File: config.mk
export PLATFORM = asap7
export DESIGN_NAME = uart_rsp_packer_flat
export DESIGN_NICKNAME = d
export VERILOG_FILES = /design/src/rtl/uart_rsp_packer_if.sv /design/src/rtl/uart_rsp_packer.sv /design/src/flat_wrapper.sv
export SDC_FILE = /design/constraint.sdc
export NUM_CORES = 1
export LEC_CHECK = 0
export BUFFER_PORTS_ARGS = -buffer_cell BUFx4_ASAP7_75t_R
export CORE_MARGIN = 1
export CORE_UTILIZATION = 35
export CORNER = BC
export CTS_BUF_LIST = BUFx8_ASAP7_75t_R
export CTS_CLUSTER_SIZE = 20
export DETAILED_ROUTE_END_ITERATION = 12
export GPL_ROUTABILITY_DRIVEN = 0
export PLACE_DENSITY = 0.58
export SYNTH_ARGS = -nofsm -noshare
export SYNTH_HDL_FRONTEND = slang
export SYNTH_SLANG_ARGS = --single-unit
File: constraint.sdc
# times in ps, capacitances in fF
create_clock -name clk -period 270 [get_ports clk]
set_input_delay 13.5 -clock clk [delete_from_list [all_inputs] [get_ports clk]]
set_output_delay 13.5 -clock clk [all_outputs]
set_load 1 [all_outputs]
File: src/rtl/uart_rsp_packer_if.sv
// Handshake and bus bundle for uart_rsp_packer: request fields, status,
// memory read port and UART TX FIFO write port.
interface uart_rsp_packer_if #(
    parameter int unsigned DW = 32
);
    logic          start;
    logic [DW-1:0] cmd_in;
    logic [DW-1:0] addr_in;
    logic [DW-1:0] size_in;
    logic          busy;
    logic          done;
    logic          mem_rd_req;
    logic [DW-1:0] mem_addr;
    logic          mem_rd_valid;
    logic [DW-1:0] mem_rd_data;
    logic          fifo_full;
    logic          fifo_write;
    logic [DW-1:0] fifo_data;

    // Packer side
    modport slave (
        input  start, cmd_in, addr_in, size_in,
        input  mem_rd_valid, mem_rd_data, fifo_full,
        output busy, done, mem_rd_req, mem_addr, fifo_write, fifo_data
    );

    // Requester / memory / FIFO side
    modport master (
        output start, cmd_in, addr_in, size_in,
        output mem_rd_valid, mem_rd_data, fifo_full,
        input  busy, done, mem_rd_req, mem_addr, fifo_write, fifo_data
    );
endinterface

File: src/rtl/uart_rsp_packer.sv
// UART read-response packer: frames CMD, SIZE, ADDR and size+1 memory words into the TX FIFO.
// Optional XOR trailer word when UARTRSP_CHECKSUM_EN is defined.
module uart_rsp_packer #(
    parameter int unsigned ADDR_STEP = 1,
    parameter int unsigned DW        = 32
) (
    input  logic             clk,
    input  logic             reset,
    uart_rsp_packer_if.slave bus
);
    localparam int unsigned W = DW;

    typedef enum logic [3:0] {
        IDLE,
        H_CMD,
        H_SIZE,
        H_ADDR,
        RD_REQ,
        RD_WAIT,
        D_PUSH,
`ifdef UARTRSP_CHECKSUM_EN
        C_PUSH,
`endif
        FIN
    } state_t;

    state_t         state_q, state_n;
    logic [W-1:0]   addr_q, addr_n;
    logic [W-1:0]   size_q, size_n;
    logic [W-1:0]   count_q, count_n;
    logic [W-1:0]   data_q, data_n;
    logic           busy_q, busy_n;
    logic           done_q, done_n;
    logic           rd_req_q, rd_req_n;
    logic           push_c;
    logic           fifo_write_c;
`ifdef UARTRSP_CHECKSUM_EN
    logic [W-1:0]   csum_q, csum_n;
`endif

    // State and datapath registers
    always_ff @(posedge clk or negedge reset) begin
        if (!reset) begin
            state_q  <= IDLE;
            addr_q   <= '0;
            size_q   <= '0;
            count_q  <= '0;
            data_q   <= '0;
            busy_q   <= 1'b0;
            done_q   <= 1'b0;
            rd_req_q <= 1'b0;
`ifdef UARTRSP_CHECKSUM_EN
            csum_q   <= '0;
`endif
        end else begin
            state_q  <= state_n;
            addr_q   <= addr_n;
            size_q   <= size_n;
            count_q  <= count_n;
            data_q   <= data_n;
            busy_q   <= busy_n;
            done_q   <= done_n;
            rd_req_q <= rd_req_n;
`ifdef UARTRSP_CHECKSUM_EN
            csum_q   <= csum_n;
`endif
        end
    end

    // Push states present a word; it is accepted on any edge where the FIFO is not full
    always_comb begin
        push_c = 1'b0;
        case (state_q)
            H_CMD, H_SIZE, H_ADDR, D_PUSH: push_c = 1'b1;
`ifdef UARTRSP_CHECKSUM_EN
            C_PUSH:                        push_c = 1'b1;
`endif
            default:                       push_c = 1'b0;
        endcase
        fifo_write_c = push_c & ~bus.fifo_full;
    end

    // Next-state logic; data_q is loaded with the word of the push state being entered
    always_comb begin
        state_n = state_q;
        addr_n  = addr_q;
        size_n  = size_q;
        count_n = count_q;
        data_n  = data_q;
`ifdef UARTRSP_CHECKSUM_EN
        csum_n  = csum_q;
`endif

        case (state_q)
            IDLE: begin
                if (bus.start) begin
                    data_n  = bus.cmd_in;
                    addr_n  = bus.addr_in;
                    size_n  = bus.size_in;
                    count_n = '0;
`ifdef UARTRSP_CHECKSUM_EN
                    csum_n  = '0;
`endif
                    state_n = H_CMD;
                end
            end
            H_CMD: begin
                if (fifo_write_c) begin
                    data_n  = size_q;
                    state_n = H_SIZE;
                end
            end
            H_SIZE: begin
                if (fifo_write_c) begin
                    data_n  = addr_q;
                    state_n = H_ADDR;
                end
            end
            H_ADDR: begin
                if (fifo_write_c) state_n = RD_REQ;
            end
            RD_REQ: begin
                state_n = RD_WAIT;
            end
            RD_WAIT: begin
                if (bus.mem_rd_valid) begin
                    data_n  = bus.mem_rd_data;
                    state_n = D_PUSH;
                end
            end
            D_PUSH: begin
                if (fifo_write_c) begin
                    addr_n = addr_q + W'(ADDR_STEP);
`ifdef UARTRSP_CHECKSUM_EN
                    csum_n = csum_q ^ data_q;
`endif
                    if (count_q == size_q) begin
`ifdef UARTRSP_CHECKSUM_EN
                        data_n  = csum_n;
                        state_n = C_PUSH;
`else
                        state_n = FIN;
`endif
                    end else begin
                        count_n = count_q + W'(1);
                        state_n = RD_REQ;
                    end
                end
            end
`ifdef UARTRSP_CHECKSUM_EN
            C_PUSH: begin
                if (fifo_write_c) state_n = FIN;
            end
`endif
            FIN: begin
                state_n = IDLE;
            end
            default: begin
                state_n = IDLE;
            end
        endcase

        busy_n   = (state_n != IDLE) && (state_n != FIN);
        done_n   = (state_n == FIN);
        rd_req_n = (state_n == RD_REQ);
    end

    assign bus.busy       = busy_q;
    assign bus.done       = done_q;
    assign bus.mem_rd_req = rd_req_q;
    assign bus.mem_addr   = addr_q;
    assign bus.fifo_write = fifo_write_c;
    assign bus.fifo_data  = data_q;

endmodule

File: src/flat_wrapper.sv
// flat-port wrapper written by rule: the top's interface ports become plain ports
module uart_rsp_packer_flat 
#(
    parameter int unsigned ADDR_STEP = 1,
    parameter int unsigned DW        = 32
)
  (clk, reset, bus_start, bus_cmd_in, bus_addr_in, bus_size_in, bus_mem_rd_valid, bus_mem_rd_data, bus_fifo_full, bus_busy, bus_done, bus_mem_rd_req, bus_mem_addr, bus_fifo_write, bus_fifo_data);
  uart_rsp_packer_if #(.DW(DW)) bus_i ();
  input  logic clk;
  input  logic reset;
  input wire logic [$bits(bus_i.start)-1:0] bus_start;
  input wire logic [$bits(bus_i.cmd_in)-1:0] bus_cmd_in;
  input wire logic [$bits(bus_i.addr_in)-1:0] bus_addr_in;
  input wire logic [$bits(bus_i.size_in)-1:0] bus_size_in;
  input wire logic [$bits(bus_i.mem_rd_valid)-1:0] bus_mem_rd_valid;
  input wire logic [$bits(bus_i.mem_rd_data)-1:0] bus_mem_rd_data;
  input wire logic [$bits(bus_i.fifo_full)-1:0] bus_fifo_full;
  output wire logic [$bits(bus_i.busy)-1:0] bus_busy;
  output wire logic [$bits(bus_i.done)-1:0] bus_done;
  output wire logic [$bits(bus_i.mem_rd_req)-1:0] bus_mem_rd_req;
  output wire logic [$bits(bus_i.mem_addr)-1:0] bus_mem_addr;
  output wire logic [$bits(bus_i.fifo_write)-1:0] bus_fifo_write;
  output wire logic [$bits(bus_i.fifo_data)-1:0] bus_fifo_data;
  assign bus_i.start = bus_start;
  assign bus_i.cmd_in = bus_cmd_in;
  assign bus_i.addr_in = bus_addr_in;
  assign bus_i.size_in = bus_size_in;
  assign bus_i.mem_rd_valid = bus_mem_rd_valid;
  assign bus_i.mem_rd_data = bus_mem_rd_data;
  assign bus_i.fifo_full = bus_fifo_full;
  assign bus_busy = bus_i.busy;
  assign bus_done = bus_i.done;
  assign bus_mem_rd_req = bus_i.mem_rd_req;
  assign bus_mem_addr = bus_i.mem_addr;
  assign bus_fifo_write = bus_i.fifo_write;
  assign bus_fifo_data = bus_i.fifo_data;
  uart_rsp_packer #(.ADDR_STEP(ADDR_STEP), .DW(DW)) u_core (.clk(clk), .reset(reset), .bus(bus_i));
endmodule
; Word-level counts from Yosys, hierarchy flattened
; Index checks and enable logic that the tools add are counted.
; W data, S select, Z words.
[word_totals]
register_bits = 135
inputBits = 133
out_inout_bits = 68
wordCells = 59
[classes]
add_sub_neg = 2
eq_ne = 16
n_mux = 21
n_bitwise = 2
reduce_logical = 10
[op_table]
columns = op, n
row1 = $mux W32, 9
row2 = $pmux W32 S2, 2
row3 = $pmux W32 S4, 1
row4 = $add A32 B1 Y32 const B, 2
row5 = $eq A32 B32 Y1, 1
row6 = $pmux W4 S7, 1
row7 = $mux W4, 6
row8 = $eq A4 B3 Y1 const B, 5
row9 = $ne A2 B2 Y1 const B, 6
row10 = $eq A4 B2 Y1 const B, 2
row11 = $reduce_bool A4 Y1, 2
row12 = $reduce_and A5 Y1, 1
row13 = $eq A4 B1 Y1 const B, 1
row14 = $logic_not A4 Y1, 1
row15 = $ne A4 B3 Y1 const B, 1
row16 = $reduce_and A4 Y1, 1
row17 = $reduce_or A4 Y1, 1
row18 = $reduce_and A3 Y1, 1
row19 = $mux W2, 1
row20 = $reduce_and A2 Y1, 1
row21 = $reduce_bool A2 Y1, 1
row22 = $and A1 B1 Y1, 1
row23 = $logic_and A1 B1 Y1, 1
row24 = $mux W1, 1
row25 = $not A1 Y1, 1

; Longest topological paths before layout
; Gate-level depths: netlist of run 1.
[depth]
word_depth = 8
mapped_depth = 9
mapped_depth_nobuf = 6

; Worst setup path before layout of run 1
; Ideal clock, no wire load.
[synth_timing]
path_kind = register to register
start = register u_core.addr_q[2], in the netlist u_core.bus.mem_addr[2]
end = register u_core.addr_q[31], in the netlist u_core.bus.mem_addr[31]
setup_time_ps = 7.5
arrival_ps = 243.9
setup_slack_ps = 18.7
path_stages_with_launch = 7
path_buffers = 0
period_less_slack_ps = 251.3
path_cell_list = DFFASRHQNx1 > OR5x1 > OR5x1 > OR5x1 > OR5x1 > OAI22x1 > AOI22x1
[synth_via]
elab_chain_cells = 3
[synth_rtl]
columns = element, line
row1 = from (decl), uart_rsp_packer.sv:28  ; logic [W-1:0] addr_q, addr_n;
row2 = from (signal assigned), uart_rsp_packer.sv:57  ; addr_q <= addr_n;
row3 = $add A32 B1 Y32, uart_rsp_packer.sv:133  ; addr_n = addr_q + W'(ADDR_STEP);
row4 = $mux W32, uart_rsp_packer.sv:132  ; if (fifo_write_c) begin
row5 = $pmux W32 S2, uart_rsp_packer.sv:94  ; case (state_q)
; No other way between the ends. The select of a mux whose other input is x is not followed.
; A chain may end at the register's enable or synchronous reset.

; Worst setup path after layout of run 1
[layout_timing]
start = register u_core.state_q[0]
end = register u_core.size_q[4]
[layout_via]
elab_chain_cells = 2
[layout_rtl]
columns = element, line
row1 = from (decl), uart_rsp_packer.sv:27  ; state_t state_q, state_n;
row2 = from (signal assigned), uart_rsp_packer.sv:56  ; state_q <= state_n;
row3 = $logic_not A4 Y1, uart_rsp_packer.sv:94
row4 = $reduce_and A2 Y1 (no source line), --
row5 = to (signal assigned), uart_rsp_packer.sv:58  ; size_q <= size_n;
row6 = to (decl), uart_rsp_packer.sv:29  ; logic [W-1:0] size_q, size_n;
; No other way between the ends.

==> results of run 1 <==
==> metrics by stage <==
step                instances  area (um^2)  total power (uW)  utilization [%]
global placement         1375          158              4400             44.1
finish                   1549          172              5080             48.1
CTS                      1549          172              5100             48.1
detailed placement       1375          158              4410             44.1
floorplan                1034          132              3570                -
global route             1549          172              5260             48.1
==> worst max-delay path: cells and delay by family (launching register included) <==
kind                   cells  cell delay (ps)
buffers and inverters      1               38
AND/OR/NAND/NOR            3               77
AO/OA/AOI/OAI              1               21
flip-flops                 1               61
==> final cells by class <==
type / count / area [um^2]
fill: 1910 / 186
sequential: 134 / 50.8
clock buffer: 18 / 3.15
multi-input combinational: 599 / 65.8
clock inverter: 13 / 1.01
tap: 140 / 4.08
inverter: 97 / 4.24
timing repair buffer: 414 / 37.5
tie: 134 / 5.86
==> registers in the layout, summed over array words and instances, names as in the netlist <==
register,cells
u_core.bus.fifo_data,32
u_core.bus.mem_addr,32
u_core.count_q,32
u_core.size_q,32
u_core.state_q,3
u_core.bus.busy,1
u_core.bus.done,1
u_core.bus.mem_rd_req,1
==> synthesized netlist by cell type, drive strengths merged <==
cell	count
AND2	5
AND3	23
AND4	8
AND5	4
AO21	114
AO22	35
AO222	1
AO31	2
AO32	3
AOI21	7
AOI211	10
AOI22	16
BUF	70
DFFASRHQN	134
INV	97
NAND2	44
NAND3	1
NOR2	47
NOR3	4
OA21	60
OA211	10
OA22	5
OA222	1
OA31	3
OAI21	21
OAI22	35
OR2	14
OR3	43
OR4	23
OR5	11
TIEHI	1
XNOR2	16
XOR2	33
==> report_power, final <==
part,switching (uW),internal [uW],total (uW)
clock,314,324,638
sequential,329,1130,1460
combinational,1340,1640,2980
==> logic make-up (layout without fill, tap and decap cells) <==
group | count (synthesis) | after routing | share of synthesized area, %
other | 1 | 134 | 0.0347
DFF | 134 | 134 | 40.3
and+or+nand+nor | 227 | 227 | 16.7
xor gates and xnor gates | 49 | 49 | 6.23
buffers and inverters | 167 | 542 | 7.47
AOI/OAI and AO/OA | 323 | 323 | 29.2
==> layer usage <==
metal,vias to the layer above,GRT usage (%)
M7,-,0
M6,0,0
M5,0,3.47
M2,5986,23.9
M4,157,2.03
M3,673,19.3
M1,4032,-
==> final timing paths <==
| path | end | cells past startpoint |
|---|---|---|
| max in group asynchronous | u_core.count_q[25]$_DFFE_PN0P_ | 4 |
| worst max register to register | u_core.size_q[4]$_DFFE_PN0P_ | 5 |
| worst max-delay path | u_core.size_q[4]$_DFFE_PN0P_ | 5 |
| worst min-delay path | u_core.bus.fifo_data[30]$_DFFE_PN0P_ | 3 |
| min in group asynchronous | u_core.bus.fifo_data[16]$_DFFE_PN0P_ | 3 |
| worst min register to register | u_core.count_q[7]$_DFFE_PN0P_ | 1 |
==> timing repair <==
action	CTS	global route
hold buffers	143	0
endpoints found under the setup margin	0	0
setup buffers	0	0
hold endpoints to repair	148	0
==> metrics.md, run 1 <==
| Metric | Value |
|---|---|
| Power Density | `29500 nW/um^2` |
| Top routing layer in use | `M5` |
| Vias in the first global route | `9963` |
| Worst Hold Slack | `3.55 ps` |
| Arrival time of the worst setup path | `a little over 300 ps` |
| Area Overhead vs Synth | `36.7%` |
| Top cell type by total area after synthesis | `DFFASRHQNx1` |
| Final-report max-slew violation count | `0` |
| Clk Tree Root Cell | `BUFx8` |
| Leakage power figure | `just over 0.09 uW` |
| Number of endpoints failing setup at the final stage | `0` |
| Post-cts gate resize count | `0` |
| Max Fanout on Critical Path | `between 50 and 60` |
| Half-perimeter wire length after placement | `around 2700 um` |
| Die width | `21.0 um` |
| Rows | `70` |
| Clk Latency, worst-skew pair | `between 40 and 50 ps` |
| Crit-path slowest cell | `DFFASRHQNx1` |
| Top library cells by usage in the layout, fill and taps aside | `200 x BUFx4, 143 x BUFx2, 134 x DFFASRHQNx1, 134 x TIEHIx1, 114 x AO21x1` |
| Commonest non-fill, non-tap cell in the layout | `BUFx4` |
| Global-route wire length before repair | `5410 um` |
| Hold Violations, Final | `0` |
| Number of different library cells in the post-synthesis netlist | `34` |
| Number of buffers between clock root and the deepest sink | `2` |
| Part of the Yosys area used for sequential elements | `40.3%` |
| Placeable core area | `between 300 and 400 um^2` |
| Cell area after synthesis | `around 130 um^2` |
| Largest net degree at the start of global routing | `60` |
| Post-DR vias/cell | `7.00` |
| Slowest stage delay, CP | `between 60 and 70 ps` |
| Critical register-to-register path startpoint | `u_core.state_q[0]$_DFF_PN0_` |
| Status | `complete, no violations` |
| Min-delay src | `bus_cmd_in[30]` |
| Die Span Y | `between 20 and 25 um` |
| Post-Syn Area per Cell | `0.140 um^2` |
| H-tree Lvls | `4` |
| Gate count after technology mapping | `901` |
| Cell-by-cell trace of the critical path | `AND3x1 > AND2x2 > BUFx3 > NOR2x1 > AO21x1` |
| Area contributors post-synth | `DFFASRHQNx1 40%, AO21x1 7.9%, OA21x2 4.9%` |
| Drt pass-1 iters | `5` |
| Iter 0 DRT Violations | `about 220` |
| TritonCTS clock tree | `done` |
| Setup Slack @ Placement | `15.7 ps` |
| Final WL | `3600 um` |
| Sum of negative setup slack | `0 ps` |
| Highest ir drop seen on vdd | `9.25 mV` |
| Fraction of layout cells with a size suffix above 1 | `about 42%` |
| Routed length on M4 | `about 320 um` |
| CP Data Required Time | `313 ps` |
| Die area | `440 um^2` |
| #FFs+latches synth | `between 100 and 150` |
| Maximum clock frequency | `~3.7 GHz` |
| Critical path class | `reg -> reg` |
| IO buf count | `200` |
| Critical path startpoint category | `register` |
| Clock-pin slew reported for the worst setup and hold paths after clock tree synthesis | `14 ps` |
| Final critical delay including setup and external delays | `268 ps` |
| Path class of the lowest-slack min-delay path | `in -> reg` |
| Number of CTS-inserted buffers | `17` |
| Top-area cell type share of the netlist area | `a little over 40%` |
| Yosys warning total | `1` |
| Slew of the pin with the lowest slew margin | `235 ps` |
| Fin crit share | `99.4%` |
| Number of diodes added for antenna fixing | `0` |
| Routed wire length per instance | `2.32 um` |
| CTS Sinks | `between 100 and 150` |
| M3 wirelength from detailed routing | `about 1700 um` |
| Worst setup margin | `1.72 ps` |
| Via count | `10848` |
| Residual DRC count | `0` |
| Critical Path End Type | `register` |
| Max transition margin | `26.6%` |
| # Max-Cap Violations | `0` |
| Total global routing overflow | `0` |
| Crit path from | `u_core.state_q[0]$_DFF_PN0_` |
| Worst Skew | `3.46 ps` |
| Top-level port count | `201` |
| Setup repair after global routing missed its margin | `false` |
| M2 wire length | `between 1000 and 1500 um` |
| Overall track demand over capacity in global routing | `9.91%` |
| Effective utilization at floorplan | `35.2%` |
| Register-to-register path setup slack | `roughly 1.7 ps` |
| Number of nets in the layout | `approximately 1500` |
| Residual antenna-violating net count after detailed routing | `0` |
Note: power is estimated with default switching activity, not from simulation.
==> run 2, diff against run 1 <==
--- a/config.mk
+++ b/config.mk
@@ -9,7 +9,6 @@
 export CORE_MARGIN = 1
 export CORE_UTILIZATION = 35
 export CORNER = BC
-export CTS_BUF_LIST = BUFx8_ASAP7_75t_R
 export CTS_CLUSTER_SIZE = 20
 export DETAILED_ROUTE_END_ITERATION = 12
 export GPL_ROUTABILITY_DRIVEN = 0
==> metrics.md, run 2 (synthesized netlist as in run 1, its figures left out) <==
| Metric | Value |
|---|---|
| H-tree Lvls | `4 (unchanged)` |
| Commonest non-fill, non-tap cell in the layout | `BUFx2 (was BUFx4)` |
| Effective utilization at floorplan | `35.2% (unchanged)` |
| Fin crit share | `98.1% (was 99.4%)` |
| Routed wire length per instance | `2.18 um (was 2.32 um)` |
| Summed area of non-filler cells in the final layout | `184 um^2 (was 172 um^2)` |
| Die Span Y | `21.0 um (unchanged)` |
| Register-to-register path setup slack | `5 ps (was 2 ps)` |
| TritonCTS clock tree | `done (unchanged)` |
| Number of diodes added for antenna fixing | `0 (unchanged)` |
| Largest net degree at the start of global routing | `60 (unchanged)` |
| Half-perimeter wire length after placement | `2670 um (unchanged)` |
| Arrival time of the worst setup path | `320 ps (was 311 ps)` |
| Fin util | `51.3% (was 48.1%)` |
| Maximum clock frequency | `3.78 GHz (was 3.73 GHz)` |
| Clock-pin slew reported for the worst setup and hold paths after clock tree synthesis | `13 ps (was 14 ps)` |
| Critical path class | `reg -> reg (unchanged)` |
| CTS Sinks | `134 (unchanged)` |
| Critical path startpoint category | `register (unchanged)` |
| Residual antenna-violating net count after detailed routing | `0 (unchanged)` |
| Via count | `11484 (was 10848)` |
| Residual DRC count | `0 (unchanged)` |
| Setup Slack @ Placement | `15.7 ps (unchanged)` |
| Top-level port count | `201 (unchanged)` |
| Power Density | `30200 nW/um^2 (was 29500 nW/um^2)` |
| Final-report max-slew violation count | `0 (unchanged)` |
| Sum of negative setup slack | `0 ps (unchanged)` |
| Iter 0 DRT Violations | `212 (was 218)` |
| Post-DR vias/cell | `6.78 (was 7.00)` |
| Cell area reported after detailed placement | `158 um^2 (unchanged)` |
| # Max-Cap Violations | `0 (unchanged)` |
| Area Overhead vs Synth | `45.8% (was 36.7%)` |
| Top library cells by usage in the layout, fill and taps aside | `285 x BUFx2, 202 x BUFx4, 134 x DFFASRHQNx1, 134 x TIEHIx1, 114 x AO21x1 (was 200 x BUFx4, 143 x BUFx2, 134 x DFFASRHQNx1, 134 x TIEHIx1, 114 x AO21x1)` |
| Total global routing overflow | `0 (unchanged)` |
| Die area | `440 um^2 (unchanged)` |
| Fraction of layout cells with a size suffix above 1 | `47.6% (was 42.2%)` |
| Worst Hold Slack | `2.40 ps (was 3.55 ps)` |
| Final critical delay including setup and external delays | `265 ps (was 268 ps)` |
| Number of endpoints failing setup at the final stage | `0 (unchanged)` |
| Rows | `70 (unchanged)` |
| Global-route wire length before repair | `5600 um (was 5410 um)` |
| Highest ir drop seen on vdd | `10.9 mV (was 9.25 mV)` |
| Die width | `21.0 um (unchanged)` |
| Slew of the pin with the lowest slew margin | `204 ps (was 235 ps)` |
| Overall track demand over capacity in global routing | `10.2% (was 9.91%)` |
| Vias in the first global route | `10611 (was 9963)` |
| Status | `complete, no violations (unchanged)` |
| Leakage power figure | `0.0982 uW (was 0.0909 uW)` |
| Path class of the lowest-slack min-delay path | `in -> reg (unchanged)` |
| CP Data Required Time | `325 ps (was 313 ps)` |
| Placeable core area | `358 um^2 (unchanged)` |
| Hold Violations, Final | `0 (unchanged)` |
| Number of CTS-inserted buffers | `17 (unchanged)` |
| Final WL | `3690 um (was 3600 um)` |
| Critical Path End Type | `register (unchanged)` |
| Max transition margin | `36.1% (was 26.6%)` |
| Worst Skew | `4.18 ps (was 3.46 ps)` |
| IO buf count | `200 (unchanged)` |
| Setup repair after global routing missed its margin | `false (unchanged)` |
| Clk Latency, worst-skew pair | `64 ps (was 49 ps)` |
| Worst setup margin | `5.18 ps (was 1.72 ps)` |
| Max Fanout on Critical Path | `7 (was 59)` |
| Number of buffers between clock root and the deepest sink | `2 (unchanged)` |
| Number of nets in the layout | `1675 (was 1530)` |
| Drt pass-1 iters | `4 (was 5)` |
| Clk Tree Root Cell | `BUFx4 (was BUFx8)` |
run 2: path summary, 6_finish.rpt:
path / end / cells after the start / start
setup reg to reg: u_core.bus.mem_addr[30]$_DFFE_PN0P_ / 7 / u_core.bus.mem_addr[13]$_DFFE_PN0P_
hold reg to reg: u_core.count_q[7]$_DFFE_PN0P_ / 1 / u_core.count_q[7]$_DFFE_PN0P_
max in group asynchronous: u_core.size_q[3]$_DFFE_PN0P_ / 5 / reset
hold / removal: u_core.size_q[19]$_DFFE_PN0P_ / 5 / bus_size_in[19]
setup / recovery: u_core.bus.mem_addr[30]$_DFFE_PN0P_ / 7 / u_core.bus.mem_addr[13]$_DFFE_PN0P_
min in group asynchronous: u_core.count_q[10]$_DFFE_PN0P_ / 5 / reset
run 2: where the power goes:
| part | switching [uW] | internal, uW | leakage, uW |
|---|---|---|---|
| Sequential | 325 | 1130 | 0.0154 |
| Clock | 329 | 438 | 0.00445 |
| Combinational | 1430 | 1890 | 0.0784 |
run 2: layout make-up:
type	instances	area, um^2
Timing Repair Buffer	559	48.1
Multi-Input combinational cell	599	65.8
Sequential cell	134	50.8
Tie cell	134	5.86
Fill cell	1942	174
Clock buffer	20	4.01
Tap cell	140	4.08
Clock inverter	11	0.889
Inverter	97	4.24
run 2: repair_timing:
| action | 4_1_cts | 5_1_grt |
|---|---|---|
| setup buffers | 0 | 3 |
| hold buffers | 278 | 7 |
| resized for setup | 0 | 1 |
| hold endpoints to repair | 155 | 7 |
| endpoints found under the setup margin | 0 | 16 |
run 2: per-layer routing:
layer / GRT usage [%] / vias up / wire length (um)
M1: - / 4322 / -
M2: 24.0 / 6318 / 1390
M3: 20.4 / 695 / 1800
M4: 2.55 / 149 / 341
M5: 2.97 / 0 / 159
M6: 0 / 0 / 0
M7: 0 / - / 0
run 2: worst max-delay path: stages (launching register included):
cell and delay (ps):
DFFASRHQNx1 47, OR5x1 35, OR5x1 49, OR5x1 50, OR5x1 43, OAI21x1 8
BUFx2 14, AOI22x1 8
run 2: through the flow:
step / power, uW / std cells
3_3_place_gp: 4400 / 1375
3_5_place_dp: 4410 / 1375
6_report: 5550 / 1694
5_1_grt: 5740 / 1694
2_1_floorplan: 3570 / 1034
4_1_cts: 5530 / 1684
==> run 3, diff against run 2 <==
--- a/config.mk
+++ b/config.mk
@@ -13,6 +13,7 @@
 export DETAILED_ROUTE_END_ITERATION = 12
 export GPL_ROUTABILITY_DRIVEN = 0
 export PLACE_DENSITY = 0.58
+export RECOVER_POWER = 100
 export SYNTH_ARGS = -nofsm -noshare
 export SYNTH_HDL_FRONTEND = slang
 export SYNTH_SLANG_ARGS = --single-unit
==> metrics.md, run 3 (synthesized netlist as in run 1, its figures left out) <==
| Metric | Value |
|---|---|
| Rows | `70 (unchanged)` |
| Number of nets in the layout | `1675 (unchanged)` |
| H-tree Lvls | `4 (unchanged)` |
| Status | `complete, no violations (unchanged)` |
| Number of endpoints failing setup at the final stage | `0 (unchanged)` |
| Number of diodes added for antenna fixing | `0 (unchanged)` |
| TritonCTS clock tree | `done (unchanged)` |
| Critical Path End Type | `register (unchanged)` |
| Drt pass-1 iters | `4 (unchanged)` |
| Top library cells by usage in the layout, fill and taps aside | `314 x BUFx2, 200 x BUFx4, 134 x DFFASRHQNx1, 134 x TIEHIx1, 114 x AO21x1 (was 285 x BUFx2, 202 x BUFx4, 134 x DFFASRHQNx1, 134 x TIEHIx1, 114 x AO21x1)` |
| Critical path class | `reg -> reg (unchanged)` |
| Final-report max-slew violation count | `0 (unchanged)` |
| Top-level port count | `201 (unchanged)` |
| Die width | `21.0 um (unchanged)` |
| Largest net degree at the start of global routing | `60 (unchanged)` |
| Fin crit share | `98.3% (was 98.1%)` |
| Kind of cell adding the most delay to the critical path | `simple AND/OR/NAND/NOR gates (unchanged)` |
| Cell area reported after detailed placement | `158 um^2 (unchanged)` |
| Die area | `440 um^2 (unchanged)` |
| Slowest stage delay, CP | `50 ps (about the same)` |
| Fraction of layout cells with a size suffix above 1 | `47.6% (unchanged)` |
| Half-perimeter wire length after placement | `2670 um (unchanged)` |
| Cell-by-cell trace of the critical path | `OR5x1 > OR5x1 > OR5x1 > OR5x1 > OAI21x1 > BUFx2 > AOI22x1 (unchanged)` |
| Number of buffers between clock root and the deepest sink | `2 (unchanged)` |
| Area Overhead vs Synth | `45.3% (was 45.8%)` |
| Power Density | `30100 nW/um^2 (was 30200 nW/um^2)` |
| Maximum clock frequency | `3.77 GHz (was 3.78 GHz)` |
| Filler Cell Count | `1953 (was 1942)` |
| Max Fanout on Critical Path | `7 (unchanged)` |
| Arrival time of the worst setup path | `320 ps (about the same)` |
| Global-route wire length before repair | `5600 um (unchanged)` |
| Crit-path slowest cell | `OR5x1 (unchanged)` |
| Routed wire length per instance | `2.18 um (unchanged)` |
| Final critical delay including setup and external delays | `265 ps (about the same)` |
| Leakage power figure | `0.0973 uW (was 0.0982 uW)` |
| CP Data Required Time | `325 ps (about the same)` |
| Residual antenna-violating net count after detailed routing | `0 (unchanged)` |
| # Max-Cap Violations | `0 (unchanged)` |
| Commonest non-fill, non-tap cell in the layout | `BUFx2 (unchanged)` |
| IO buf count | `200 (unchanged)` |
| Overall power of the completed layout | `5520 uW (was 5550 uW)` |
| Critical path startpoint category | `register (unchanged)` |
| Clk Latency, worst-skew pair | `64 ps (about the same)` |
| Number of CTS-inserted buffers | `17 (unchanged)` |
| Slew of the pin with the lowest slew margin | `225 ps (was 204 ps)` |
| Post-DR vias/cell | `6.78 (unchanged)` |
| Residual DRC count | `0 (unchanged)` |
| CTS Sinks | `134 (unchanged)` |
| Die Span Y | `21.0 um (unchanged)` |
| Max transition margin | `29.7% (was 36.1%)` |
| Worst Skew | `4.57 ps (was 4.18 ps)` |
| Clock-pin slew reported for the worst setup and hold paths after clock tree synthesis | `13 ps (about the same)` |
| Vias in the first global route | `10611 (unchanged)` |
| Total global routing overflow | `0 (unchanged)` |
| Placeable core area | `358 um^2 (unchanged)` |
| Via count | `11484 (unchanged)` |
| Clk Tree Root Cell | `BUFx4 (unchanged)` |
| Path class of the lowest-slack min-delay path | `in -> reg (unchanged)` |
| Overall track demand over capacity in global routing | `10.2% (unchanged)` |
| Crit path buf inv count | `1 (unchanged)` |
| Highest ir drop seen on vdd | `10.9 mV (about the same)` |
| Summed area of non-filler cells in the final layout | `183 um^2 (was 184 um^2)` |
| Setup repair after global routing missed its margin | `false (unchanged)` |
| Hold Violations, Final | `0 (unchanged)` |
| Sum of negative setup slack | `0 ps (unchanged)` |
| Final WL | `3690 um (unchanged)` |
| Cell occurring most often along the worst timing path | `OR5x1 (unchanged)` |
| Effective utilization at floorplan | `35.2% (unchanged)` |
| Iter 0 DRT Violations | `230 (was 212)` |
-- run 3: cell types whose count changed in the layout (fill, tap and decap cells not counted) --
cell	previous run	this run
BUFx2	285	314
BUFx3	66	41
BUFx4	202	200
BUFx6f	7	5
-- run 3: area by class of cell --
type	count	area, um^2	area share (%)
multi-input combinational	599	65.8	35.9
sequential	134	50.8	27.7
timing repair buffer	559	47.5	25.9
tie	134	5.86	3.20
inverter	97	4.24	2.32
tap	140	4.08	2.23
clock buffer	20	4.01	2.19
clock inverter	11	0.889	0.485
-- run 3: where the power goes --
group / internal (uW) / total (uW) / switching, uW
Sequential: 1130 / 1460 / 323
Combinational: 1870 / 3300 / 1430
Clock: 438 / 768 / 330
-- run 3: worst min-delay path: stages --
cell	delay, ps
BUFx2	10
BUFx4	17
BUFx2	12
AO21x1	14
BUFx2	12
-- run 3: timing repair --
item / 4_1_cts / 5_1_grt
gates resized for setup: 0 / 1
endpoints found under the hold margin: 155 / 7
setup endpoints to repair: 0 / 16
setup buffers: 0 / 3
hold buffers: 278 / 7
-- run 3: path summary, 6_finish.rpt --
path                                                     start                                   to  slack, ps  cells after the start
setup reg to reg           u_core.bus.mem_addr[13]$_DFFE_PN0P_  u_core.bus.mem_addr[30]$_DFFE_PN0P_          5                      7
hold / removal                                 bus_size_in[19]        u_core.size_q[19]$_DFFE_PN0P_          3                      5
min in group asynchronous                                reset       u_core.count_q[10]$_DFFE_PN0P_         13                      5
setup / recovery           u_core.bus.mem_addr[13]$_DFFE_PN0P_  u_core.bus.mem_addr[30]$_DFFE_PN0P_          5                      7
hold reg to reg                  u_core.count_q[7]$_DFFE_PN0P_        u_core.count_q[7]$_DFFE_PN0P_         47                      1
max in group asynchronous                                reset         u_core.size_q[3]$_DFFE_PN0P_        182                      5
-- run 3: routing by layer --
metal  up-vias  global-route usage [%]  wire length [um]
M7           -                       0                 0
M6           0                       0                 0
M5           0                    2.97               159
M4         148                    2.55               348
M3         708                    20.4              1800
M2        6306                    24.0              1380
M1        4322                       -                 -
-- run 3: per-stage QoR --
stage	setup WS, ps	hold slack (ps)	cells	utilization, %
2_1_floorplan	18.7	-3.40	1034	-
3_3_place_gp	16.4	33.8	1375	44.1
3_5_place_dp	15.7	33.9	1375	44.1
4_1_cts	6.04	0.255	1684	51.1
5_1_grt	0.468	0.0619	1694	51.1
6_report	4.70	2.52	1694	51.1
